<file path="src/rtl/adder_reg_bank_pkg.sv">
// Shared constants for the adder register bank: register offsets, bit positions,
// default address limit, sequencer states and the byte-strobe merge helper.
package adder_reg_bank_pkg;

    localparam logic [7:0] CTRL_OFF   = 8'h00;
    localparam logic [7:0] STATUS_OFF = 8'h04;
    localparam logic [7:0] OPA_OFF    = 8'h08;
    localparam logic [7:0] OPB_OFF    = 8'h0C;
    localparam logic [7:0] RESULT_OFF = 8'h10;

    localparam logic [2:0] IDX_CTRL   = CTRL_OFF[4:2];
    localparam logic [2:0] IDX_STATUS = STATUS_OFF[4:2];
    localparam logic [2:0] IDX_OPA    = OPA_OFF[4:2];
    localparam logic [2:0] IDX_OPB    = OPB_OFF[4:2];
    localparam logic [2:0] IDX_RESULT = RESULT_OFF[4:2];

    localparam int START_BIT = 0;
    localparam int IEN_BIT   = 1;
    localparam int BUSY_BIT  = 0;
    localparam int DONE_BIT  = 1;
    localparam int CARRY_BIT = 2;

    localparam logic [31:0] ADDR_LIMIT_DEF = 32'h14;

    typedef enum logic {
        ST_IDLE = 1'b0,
        ST_CALC = 1'b1
    } state_t;

    function automatic logic [31:0] merge_bytes(input logic [31:0] old_v,
                                                input logic [31:0] new_v,
                                                input logic [3:0]  strb);
        logic [31:0] r;
        r = old_v;
        for (int i = 0; i < 4; i++) begin
            if (strb[i]) r[8*i +: 8] = new_v[8*i +: 8];
        end
        return r;
    endfunction

endpackage

</file>
<file path="src/rtl/adder_reg_bank_if.sv">
// Write/read port bundle between the AXI4-Lite slave (master side) and the register bank.
// Handshake: a write is accepted on the rising edge where i_en_amba_write=1; reads are
// combinational from i_addr_rc. dbg_state exposes the sequencer state.
interface adder_reg_bank_if;
    import adder_reg_bank_pkg::*;

    logic        i_en_amba_write;
    logic [31:0] i_data_wc;
    logic [31:0] i_addr_wc;
    logic [3:0]  i_strb;
    logic [31:0] i_addr_rc;
    logic [31:0] o_data_rc;
    logic        o_is_busy;
    logic        o_irq;
    state_t      dbg_state;

    modport master (
        output i_en_amba_write, i_data_wc, i_addr_wc, i_strb, i_addr_rc,
        input  o_data_rc, o_is_busy, o_irq, dbg_state
    );

    modport slave (
        input  i_en_amba_write, i_data_wc, i_addr_wc, i_strb, i_addr_rc,
        output o_data_rc, o_is_busy, o_irq, dbg_state
    );

endinterface

</file>
<file path="src/rtl/adder_serial_core.sv">
// Lane-serial 32-bit adder: LANE_W bits per cycle, partial sums shifted in from the MSB.
// done pulses on the completion edge with sum/carry_out valid in that same cycle.
module adder_serial_core
    import adder_reg_bank_pkg::*;
#(
    parameter int LANE_W = 8
) (
    input  logic        clk,
    input  logic        rst_n,
    input  logic        start,
    input  logic [31:0] op_a,
    input  logic [31:0] op_b,
    output logic        busy,
    output logic        done,
    output logic [31:0] sum,
    output logic        carry_out,
    output state_t      state
);

    localparam int NLANES = 32 / LANE_W;
    localparam int CNT_W  = (NLANES > 1) ? $clog2(NLANES) : 1;
    localparam logic [CNT_W-1:0] LAST_CNT = CNT_W'(NLANES - 1);

    state_t            state_q, state_d;
    logic [CNT_W-1:0]  cnt_q, cnt_d;
    logic              carry_q, carry_d;
    logic [31:0]       a_q, a_d;
    logic [31:0]       b_q, b_d;
    logic [31:0]       acc_q, acc_d;
    logic [LANE_W:0]   lane_sum;
    logic [31:0]       lane_ext;

    always_comb begin
        state_d  = state_q;
        cnt_d    = cnt_q;
        carry_d  = carry_q;
        a_d      = a_q;
        b_d      = b_q;
        acc_d    = acc_q;
        done     = 1'b0;
        lane_sum = {1'b0, a_q[LANE_W-1:0]} + {1'b0, b_q[LANE_W-1:0]}
                 + {{LANE_W{1'b0}}, carry_q};
        lane_ext = 32'(lane_sum[LANE_W-1:0]);
        case (state_q)
            ST_IDLE: begin
                if (start) begin
                    state_d = ST_CALC;
                    a_d     = op_a;
                    b_d     = op_b;
                    cnt_d   = '0;
                    carry_d = 1'b0;
                    acc_d   = '0;
                end
            end
            ST_CALC: begin
                a_d     = a_q >> LANE_W;
                b_d     = b_q >> LANE_W;
                acc_d   = (acc_q >> LANE_W) | (lane_ext << (32 - LANE_W));
                carry_d = lane_sum[LANE_W];
                cnt_d   = cnt_q + CNT_W'(1);
                if (cnt_q == LAST_CNT) begin
                    state_d = ST_IDLE;
                    done    = 1'b1;
                end
            end
        endcase
    end

    always_ff @(posedge clk or negedge rst_n) begin
        if (!rst_n) begin
            state_q <= ST_IDLE;
            cnt_q   <= '0;
            carry_q <= 1'b0;
            a_q     <= '0;
            b_q     <= '0;
            acc_q   <= '0;
        end else begin
            state_q <= state_d;
            cnt_q   <= cnt_d;
            carry_q <= carry_d;
            a_q     <= a_d;
            b_q     <= b_d;
            acc_q   <= acc_d;
        end
    end

    // acc_d holds the complete sum only on the done cycle; the top samples it then.
    assign busy      = (state_q == ST_CALC);
    assign sum       = acc_d;
    assign carry_out = lane_sum[LANE_W];
    assign state     = state_q;

endmodule

</file>
<file path="src/rtl/adder_reg_bank.sv">
// Register bank with bus decode, strobe merge and read mux around adder_serial_core.
// Optional macro ADDER_REG_BANK_IRQ_EN enables o_irq = DONE & IEN (registered).
module adder_reg_bank
    import adder_reg_bank_pkg::*;
#(
    parameter int          LANE_W     = 8,
    parameter logic [31:0] ADDR_LIMIT = ADDR_LIMIT_DEF
) (
    input  logic             ACLK,
    input  logic             ARSTn,
    adder_reg_bank_if.slave  bus
);

    logic        ien_q, ien_d;
    logic        done_q, done_d;
    logic        carry_q, carry_d;
    logic [31:0] op_a_q, op_a_d;
    logic [31:0] op_b_q, op_b_d;
    logic [31:0] result_q, result_d;

    logic        wr_hit, rd_hit, wr_ok, start;
    logic [2:0]  wr_idx, rd_idx;
    logic        core_busy, core_done, core_carry;
    logic [31:0] core_sum;
    state_t      core_state;

    assign wr_hit = (bus.i_addr_wc[31:8] == 24'd0) && ({24'd0, bus.i_addr_wc[7:0]} < ADDR_LIMIT);
    assign rd_hit = (bus.i_addr_rc[31:8] == 24'd0) && ({24'd0, bus.i_addr_rc[7:0]} < ADDR_LIMIT);
    assign wr_idx = bus.i_addr_wc[4:2];
    assign rd_idx = bus.i_addr_rc[4:2];

    // Writes while busy are dropped entirely; the slave reports SLVERR for them.
    assign wr_ok = bus.i_en_amba_write && wr_hit && !core_busy;
    assign start = wr_ok && (wr_idx == IDX_CTRL) && bus.i_strb[0] && bus.i_data_wc[START_BIT];

    always_comb begin
        ien_d    = ien_q;
        done_d   = done_q;
        carry_d  = carry_q;
        op_a_d   = op_a_q;
        op_b_d   = op_b_q;
        result_d = result_q;
        if (wr_ok) begin
            case (wr_idx)
                IDX_CTRL:   if (bus.i_strb[0]) ien_d = bus.i_data_wc[IEN_BIT];
                IDX_STATUS: if (bus.i_strb[0] && bus.i_data_wc[DONE_BIT]) done_d = 1'b0;
                IDX_OPA:    op_a_d = merge_bytes(op_a_q, bus.i_data_wc, bus.i_strb);
                IDX_OPB:    op_b_d = merge_bytes(op_b_q, bus.i_data_wc, bus.i_strb);
                default:    ;
            endcase
        end
        if (start) done_d = 1'b0;
        // Completion has priority over a same-edge DONE clear.
        if (core_done) begin
            done_d   = 1'b1;
            result_d = core_sum;
            carry_d  = core_carry;
        end
    end

    always_ff @(posedge ACLK or negedge ARSTn) begin
        if (!ARSTn) begin
            ien_q    <= 1'b0;
            done_q   <= 1'b0;
            carry_q  <= 1'b0;
            op_a_q   <= '0;
            op_b_q   <= '0;
            result_q <= '0;
        end else begin
            ien_q    <= ien_d;
            done_q   <= done_d;
            carry_q  <= carry_d;
            op_a_q   <= op_a_d;
            op_b_q   <= op_b_d;
            result_q <= result_d;
        end
    end

    adder_serial_core #(.LANE_W(LANE_W)) u_core (
        .clk       (ACLK),
        .rst_n     (ARSTn),
        .start     (start),
        .op_a      (op_a_q),
        .op_b      (op_b_q),
        .busy      (core_busy),
        .done      (core_done),
        .sum       (core_sum),
        .carry_out (core_carry),
        .state     (core_state)
    );

    always_comb begin
        bus.o_data_rc = '0;
        if (rd_hit) begin
            case (rd_idx)
                IDX_CTRL:   bus.o_data_rc[IEN_BIT] = ien_q;
                IDX_STATUS: begin
                    bus.o_data_rc[BUSY_BIT]  = core_busy;
                    bus.o_data_rc[DONE_BIT]  = done_q;
                    bus.o_data_rc[CARRY_BIT] = carry_q;
                end
                IDX_OPA:    bus.o_data_rc = op_a_q;
                IDX_OPB:    bus.o_data_rc = op_b_q;
                IDX_RESULT: bus.o_data_rc = result_q;
                default:    bus.o_data_rc = '0;
            endcase
        end
    end

    assign bus.o_is_busy = core_busy;
    assign bus.dbg_state = core_state;

`ifdef ADDER_REG_BANK_IRQ_EN
    logic irq_q, irq_d;
    assign irq_d = done_d & ien_d;

    always_ff @(posedge ACLK or negedge ARSTn) begin
        if (!ARSTn) irq_q <= 1'b0;
        else        irq_q <= irq_d;
    end

    assign bus.o_irq = irq_q;
`else
    assign bus.o_irq = 1'b0;
`endif

endmodule

</file>
<file path="src/flat_wrapper.sv">
// flat-port wrapper written by rule: the top's interface ports become plain ports
module adder_reg_bank_flat import adder_reg_bank_pkg::*;
#(
    parameter int          LANE_W     = 8,
    parameter logic [31:0] ADDR_LIMIT = ADDR_LIMIT_DEF
)
  (ACLK, ARSTn, bus_i_en_amba_write, bus_i_data_wc, bus_i_addr_wc, bus_i_strb, bus_i_addr_rc, bus_o_data_rc, bus_o_is_busy, bus_o_irq, bus_dbg_state);
  adder_reg_bank_if bus_i ();
  input  logic ACLK;
  input  logic ARSTn;
  input wire logic [$bits(bus_i.i_en_amba_write)-1:0] bus_i_en_amba_write;
  input wire logic [$bits(bus_i.i_data_wc)-1:0] bus_i_data_wc;
  input wire logic [$bits(bus_i.i_addr_wc)-1:0] bus_i_addr_wc;
  input wire logic [$bits(bus_i.i_strb)-1:0] bus_i_strb;
  input wire logic [$bits(bus_i.i_addr_rc)-1:0] bus_i_addr_rc;
  output wire logic [$bits(bus_i.o_data_rc)-1:0] bus_o_data_rc;
  output wire logic [$bits(bus_i.o_is_busy)-1:0] bus_o_is_busy;
  output wire logic [$bits(bus_i.o_irq)-1:0] bus_o_irq;
  output wire logic [$bits(bus_i.dbg_state)-1:0] bus_dbg_state;
  assign bus_i.i_en_amba_write = bus_i_en_amba_write;
  assign bus_i.i_data_wc = bus_i_data_wc;
  assign bus_i.i_addr_wc = bus_i_addr_wc;
  assign bus_i.i_strb = bus_i_strb;
  assign bus_i.i_addr_rc = bus_i_addr_rc;
  assign bus_o_data_rc = bus_i.o_data_rc;
  assign bus_o_is_busy = bus_i.o_is_busy;
  assign bus_o_irq = bus_i.o_irq;
  assign bus_dbg_state = bus_i.dbg_state;
  adder_reg_bank #(.LANE_W(LANE_W), .ADDR_LIMIT(ADDR_LIMIT)) u_core (.ACLK(ACLK), .ARSTn(ARSTn), .bus(bus_i));
endmodule
</file>
<file path="config.mk">
export PLATFORM = asap7
export DESIGN_NAME = adder_reg_bank_flat
export DESIGN_NICKNAME = d
export VERILOG_FILES = /design/src/rtl/adder_reg_bank_pkg.sv /design/src/rtl/adder_reg_bank_if.sv /design/src/rtl/adder_serial_core.sv /design/src/rtl/adder_reg_bank.sv /design/src/flat_wrapper.sv
export SDC_FILE = /design/constraint.sdc
export NUM_CORES = 1
export LEC_CHECK = 0
export ABC_AREA = 1
export BUFFER_PORTS_ARGS = -buffer_cell BUFx4_ASAP7_75t_R
export CELL_PAD_IN_SITES_DETAIL_PLACEMENT = 0
export CELL_PAD_IN_SITES_GLOBAL_PLACEMENT = 1
export CORE_MARGIN = 2
export CORE_UTILIZATION = 52
export CORNER = TC
export DETAILED_ROUTE_END_ITERATION = 8
export PLACE_DENSITY = 0.86
export RECOVER_POWER = 25
export SETUP_SLACK_MARGIN = 20.0
export SLEW_MARGIN = 20
export SYNTH_ARGS = -nofsm -noshare
export SYNTH_HDL_FRONTEND = slang
export SYNTH_SLANG_ARGS = --single-unit
</file>
<file path="constraint.sdc">
# times in ps, capacitances in fF
create_clock -name ACLK -period 1160 [get_ports ACLK]
set_input_delay 290 -clock ACLK [delete_from_list [all_inputs] [get_ports ACLK]]
set_output_delay 290 -clock ACLK [all_outputs]
set_load 1 [all_outputs]
</file>
* Word-level counts from Yosys, hierarchy flattened
Index checks and enable logic that the tools add are counted.
** Cells by class
- Add/subtract/negate cells :: 3
- Multipliers :: 0
- Divide/modulo/power cells :: 0
- Order comparisons :: 2
- Eq/ne operators :: 9
- Shifts and indexed selects :: 0
- Mux-type cells :: 25
- Bitwise logic cells :: 2
- Reduce and logical (&&, ||, !) cells :: 26
** Operators by type and width (count)
- one-hot mux 32 bit (2 select lines) :: 3
- 2-to-1 mux 32 bit :: 4
- one-hot mux 29 bit (3 select lines) :: 1
- logical NOT 24 bit :: 2
- OR 24 x 32 -> 32 bit :: 1
- AND reduction 3 bit :: 10
- < comparator 8 x 5 -> 1 bit (second input constant) :: 2
- equality test 3 x 2 -> 1 bit (second input constant) :: 4
- 2-to-1 mux 1 bit :: 10
- adder 8 x 8 -> 9 bit :: 1
- adder 9 x 1 -> 9 bit :: 1
- nonzero test 3 bit :: 3
- logical AND 1 bit :: 8
- one-hot mux 1 bit (4 select lines) :: 2
- equality test 3 x 1 -> 1 bit (second input constant) :: 2
- logical NOT 3 bit :: 2
- one-hot mux 1 bit (5 select lines) :: 1
- one-hot mux 1 bit (2 select lines) :: 2
- one-hot mux 2 bit (2 select lines) :: 1
- equality test 3 bit (second input constant) :: 1
- adder 2 x 1 -> 2 bit (second input constant) :: 1
- equality test 2 bit (second input constant) :: 1
- 2-to-1 mux 2 bit :: 1
- inequality test 2 bit (second input constant) :: 1
- other kinds (2) :: 2
** Storage, ports and cells
- Flip-flop bits (word level) :: 199
- Bits in latches :: 0
- RAM bits :: 0
- ROM bits :: 0
- Output and inout bits :: 35
- Logic and storage cells :: 85
- Memories :: 0

* Depth between registers and ports, before layout
- Depth after elaboration :: 9
- Depth in mapped cells :: 11

* Hierarchy
A second synthesis with hierarchy kept.
** Second synthesis, totals
- Cells, all modules :: 1061
- Area total of the unflattened synthesis :: 160.088 µm²
** By module, submodules not included
- adder_reg_bank :: instances 1, cells an instance 640, area an instance 90.688 µm², sequential area each 37.529 µm²
- adder_serial_core :: instances 1, cells an instance 421, area an instance 69.401 µm², sequential area each 37.908 µm²

* Worst setup path after synthesis
OpenSTA, ideal clock, no wires.
- Path type :: input-to-output
- Start :: input port bus_i_addr_rc[17]
- End :: output port bus_o_data_rc[11]
- Arrival :: 489.7 ps
- Data required time :: 870.0 ps
- Setup slack :: 380.3 ps
- Stages :: 7
- Buffers on the path :: 1
- Cells stage by stage :: OR4x1 AO21x1 OR3x1 NOR2x1 NAND2x2 BUFx3 NOR2x1
** Between the ends
- Cells in the longest elaborated chain, start to end :: 3
** RTL lines
- start, declared :: line flat_wrapper.sv:15 : input wire logic [$bits(bus_i.i_addr_rc)-1:0] bus_i_addr_rc;
- logical NOT 24 bit :: line adder_reg_bank.sv:28 : assign rd_hit = (bus.i_addr_rc[31:8] == 24'd0) && ({24'd0, bus.i_addr_rc[7:0]} < ADDR_LIMIT);
- logical AND 1 bit :: line adder_reg_bank.sv:28
- 2-to-1 mux 32 bit :: line adder_reg_bank.sv:94 : if (rd_hit) begin
- end, declared :: line flat_wrapper.sv:16 : output wire logic [$bits(bus_i.o_data_rc)-1:0] bus_o_data_rc;
No other way between the ends.

* Worst setup path after layout
- Start :: input port bus_i_addr_rc[4]
- End :: output port bus_o_data_rc[20]
** Between the ends
- Cells in the longest elaborated chain, start to end :: 3
** RTL lines (line)
- < comparator 8 x 5 -> 1 bit (tied with other cells) :: adder_reg_bank.sv:28
- logical AND 1 bit or one-hot mux 29 bit (3 select lines) (tied branches) :: adder_reg_bank.sv:28, adder_reg_bank.sv:95
- 2-to-1 mux 32 bit * :: adder_reg_bank.sv:94
Mark *: on every way between the ends. The rest lies on a longest branch, timed or not.

==> results.py <==
metrics = {
    "clock_tree": {
        "htree_levels": 4,
        "cts.path.max_buffers": 2,
        "cts_resized": 0,
        "cts_setup_buffers": 0,
        "cts_buffers": 17,
        "insertion_delay_ps": 89,
        "cts-hold-fix-buffers": 0,
        "cts_tree": "built",
        "path_clk_slew_ps": 19,
        "cts.sinks": 199,
        "cts_root_buf": "BUFx4",
    },
    "setup_path": {
        "reg2reg_depth": 5,
        "r2r_end": "u_core.result_q[14]",
        "crit_path_max_incr_delay_ps": 128,
        "cp.required_ps": 870,
        "critPathSlowestCell": "AND3x1",
        "critPathLaunch": "bus_i_addr_rc[4]",
        "endpoint_kind": "output port",
        "startpoint_type": "primary input",
        "path_class": "primary input to output port",
        "path_max_fanout": 32,
        "cp_cell_sequence": "BUFx4 > INVx1 > AND3x1 > AO22x1 > AOI21x1 > NOR2x1 > BUFx4",
        "cp_common_cell": "BUFx4",
        "crit_arrival_ps": 586,
        "reg2reg_slack_ps": 720,
        "reg2reg_from": "u_core.u_core.busy",
        "critical_path.endpoint": "bus_o_data_rc[20]",
    },
    "synth": {
        "ys_ff_latch": 199,
        "synth_area_um2": 167.1,
        "synthArstFlopShare_pct": 100.0,
        "synth_cells": 1247,
        "synth_area_per_cell_um2": 0.1340,
        "yosysWarningCount": 1,
        "synthTopCellsByCount": "INVx1, DFFASRHQNx1, NOR2x1, NAND2x1, AOI21x1",
        "yosys-top-cells-area": "DFFASRHQNx1, NOR2x1, AOI21x1",
        "ys_types": 33,
        "synth_top_cell_by_area": "DFFASRHQNx1",
        "synth_top_area_share_pct": 45.15,
        "synth_flop_cell": "DFFASRHQNx1",
        "ys_seq_area_share_pct": 45.15,
        "yosysMostFrequentCell": "INVx1",
    },
    "global_route": {
        "grt_pass1_vias": 10120,
        "grt_pass1_wl_mm": 5.486,
        "grt_start_max_net_pins": 122,
        "grt_usage_pct": 9.018,
        "gr-total-overflow": 0,
    },
    "drt": {
        "route.m3.wl_mm": 1.844,
        "dr_total_vias": 11120,
        "dr.pass1.iters": 3,
        "ant_nets": 0,
        "via_per_inst": 6.584,
        "wl_mm": 3.588,
        "drt-wirelength-per-cell_um": 2.124,
        "drt_iter0_drc": 236,
        "drc_errors": 0,
        "route.m4.wl_um": 277,
        "wirelength_m2_mm": 1.276,
    },
    "placed_design": {
        "portBuffers": 132,
        "gp_congestion": 0.5882,
        "place_hpwl_mm": 2.685,
    },
    "sta": {
        "fin_crit_ps": 875.6,
        "finalClockSkew_ps": 6.313,
        "setup_violations": 0,
        "fmax_ghz": 1.142,
        "slew-limit-headroom_pct": 15.48,
        "rsz0062_at_grt": "no",
        "final.setup.tns_ps": 0,
        "hold_violations": 0,
        "tightestPinTransition_ps": 270.5,
        "slew_viol_final": 0,
        "period_share_pct": 75.48,
    },
    "die": {
        "core-area_um2": 312.7,
        "die_w_um": 21.92,
        "chipHeight_um": 21.92,
        "pin_count": 138,
        "fp-row-count": 65,
        "initial_core_util_pct": 53.42,
        "die_area_um2": 480.7,
    },
    "final_layout": {
        "nets": 1651,
        "drive_above_1_share_pct": 17.45,
        "syn2layout_area_growth_pct": 17.26,
        "num_antenna_cells": 0,
    },
    "min_path": {
        "hold_class": "register to register",
        "hp-start": "u_core.u_core.carry_q",
    },
    "power": {
        "power_leakage_nw": 159.1,
        "power-per-cell-area_nw_per_um2": 1587,
        "peakVddDrop_v": 0.001052,
        "p_total_w": 0.0003109,
    },
    "flow_run": {
        "cap_violations": 0,
    },
    "status": {
        "status": "finished, final reports clean",
    },
}
==> worst min path at each step <==
stage	end	slack, ps	cells past startpoint
final	u_core.u_core.carry_q	58	1
after global routing	u_core.u_core.carry_q	60	1
after CTS	u_core.u_core.carry_q	58	1
after detailed placement	u_core.u_core.carry_q	57	1
after global placement	u_core.u_core.carry_q	59	1
after floorplan	u_core.u_core.carry_q	56	1
==> through the flow <==
step                utilization [%]  cell area (um2)  worst slack (ps)  cells  hold slack, ps
detailed placement            60.32            188.6             288.0   1653           57.44
global placement              60.32            188.6             291.7   1653           58.52
global route                  62.64            195.9             275.1   1689           59.97
CTS                           62.33            194.9             288.5   1685           58.23
floorplan                         -            175.7             380.3   1445           55.75
finish                        62.64            195.9             284.4   1689           57.62
==> cells in the final DEF (no fill, tap or decap), types with 3 or more instances in the layout <==
cell type | synthesis | routed
AO22x1 | 30 | 30
BUFx3 | 15 | 6
BUFx4 | 1 | 132
TIEHIx1 | 1 | 199
OA21x2 | 50 | 50
NOR3x1 | 4 | 4
NAND3x1 | 8 | 8
OR3x1 | 3 | 3
BUFx10 | 0 | 19
AO21x1 | 59 | 59
OAI21x1 | 90 | 90
AND3x1 | 12 | 12
AOI221x1 | 3 | 3
AND2x2 | 26 | 26
NAND2x2 | 10 | 10
BUFx2 | 39 | 3
NAND2x1 | 133 | 133
INVx1 | 234 | 234
OR2x2 | 3 | 3
XNOR2x2 | 5 | 5
DFFASRHQNx1 | 199 | 199
CKINVDCx5p33 | 0 | 3
AOI21x1 | 103 | 103
NOR2x1 | 193 | 193
OR4x1 | 9 | 9
==> state kept, by name (all words and copies together) (netlist names) <==
name	count
u_core.result_q	32
u_core.op_b_q	32
u_core.done_q	1
u_core.u_core.b_q	32
u_core.op_a_q	32
u_core.u_core.cnt_q	2
u_core.ien_q	1
u_core.u_core.acc_q	32
u_core.u_core.carry_q	1
u_core.carry_q	1
u_core.u_core.busy	1
u_core.u_core.a_q	32
==> per-layer routing <==
layer	track usage [%]	up-vias	share of wire, %
M1	-	4276	-
M2	20.13	6119	36
M3	18.74	558	51
M4	2.162	163	7.7
M5	2.889	4	5.3
M6	0	0	0
M7	0	-	0
==> power by group <==
part	leakage, nW	switching [W]	internal (W)	total [W]
Clock	7.52	0.0000812	0.0000777	0.000159
Combinational	120	0.0000167	0.00000987	0.0000267
Sequential	31.4	0.0000000000182	0.000125	0.000125
==> area by class of cell <==
cell class / instances / area (um2)
fill: 1768 / 116.8
multi-input combinational: 749 / 76.06
sequential: 199 / 75.44
timing repair buffer: 144 / 15.28
inverter: 235 / 10.29
tie: 200 / 8.748
clock buffer: 20 / 3.980
tap: 130 / 3.791
clock inverter: 12 / 2.318
==> logic make-up (layout without fill, tap and decap cells) <==
kind of cell | after synthesis | count (layout) | share of synthesized area [%]
flops | 199 | 199 | 45.15
compound gates | 338 | 338 | 22.62
fa+ha+maj | 2 | 2 | 0.2443
xor+xnor | 6 | 6 | 0.5760
buf+inv | 297 | 411 | 9.268
simple gates | 403 | 403 | 22.09
other cells | 2 | 200 | 0.05236
==> worst max-delay path: cells and delay by family <==
kind            cells  cell delay, ps
compound gates      2              70
buf+inv             3              75
simple gates        2             142
(Power assumes the default switching activity.)
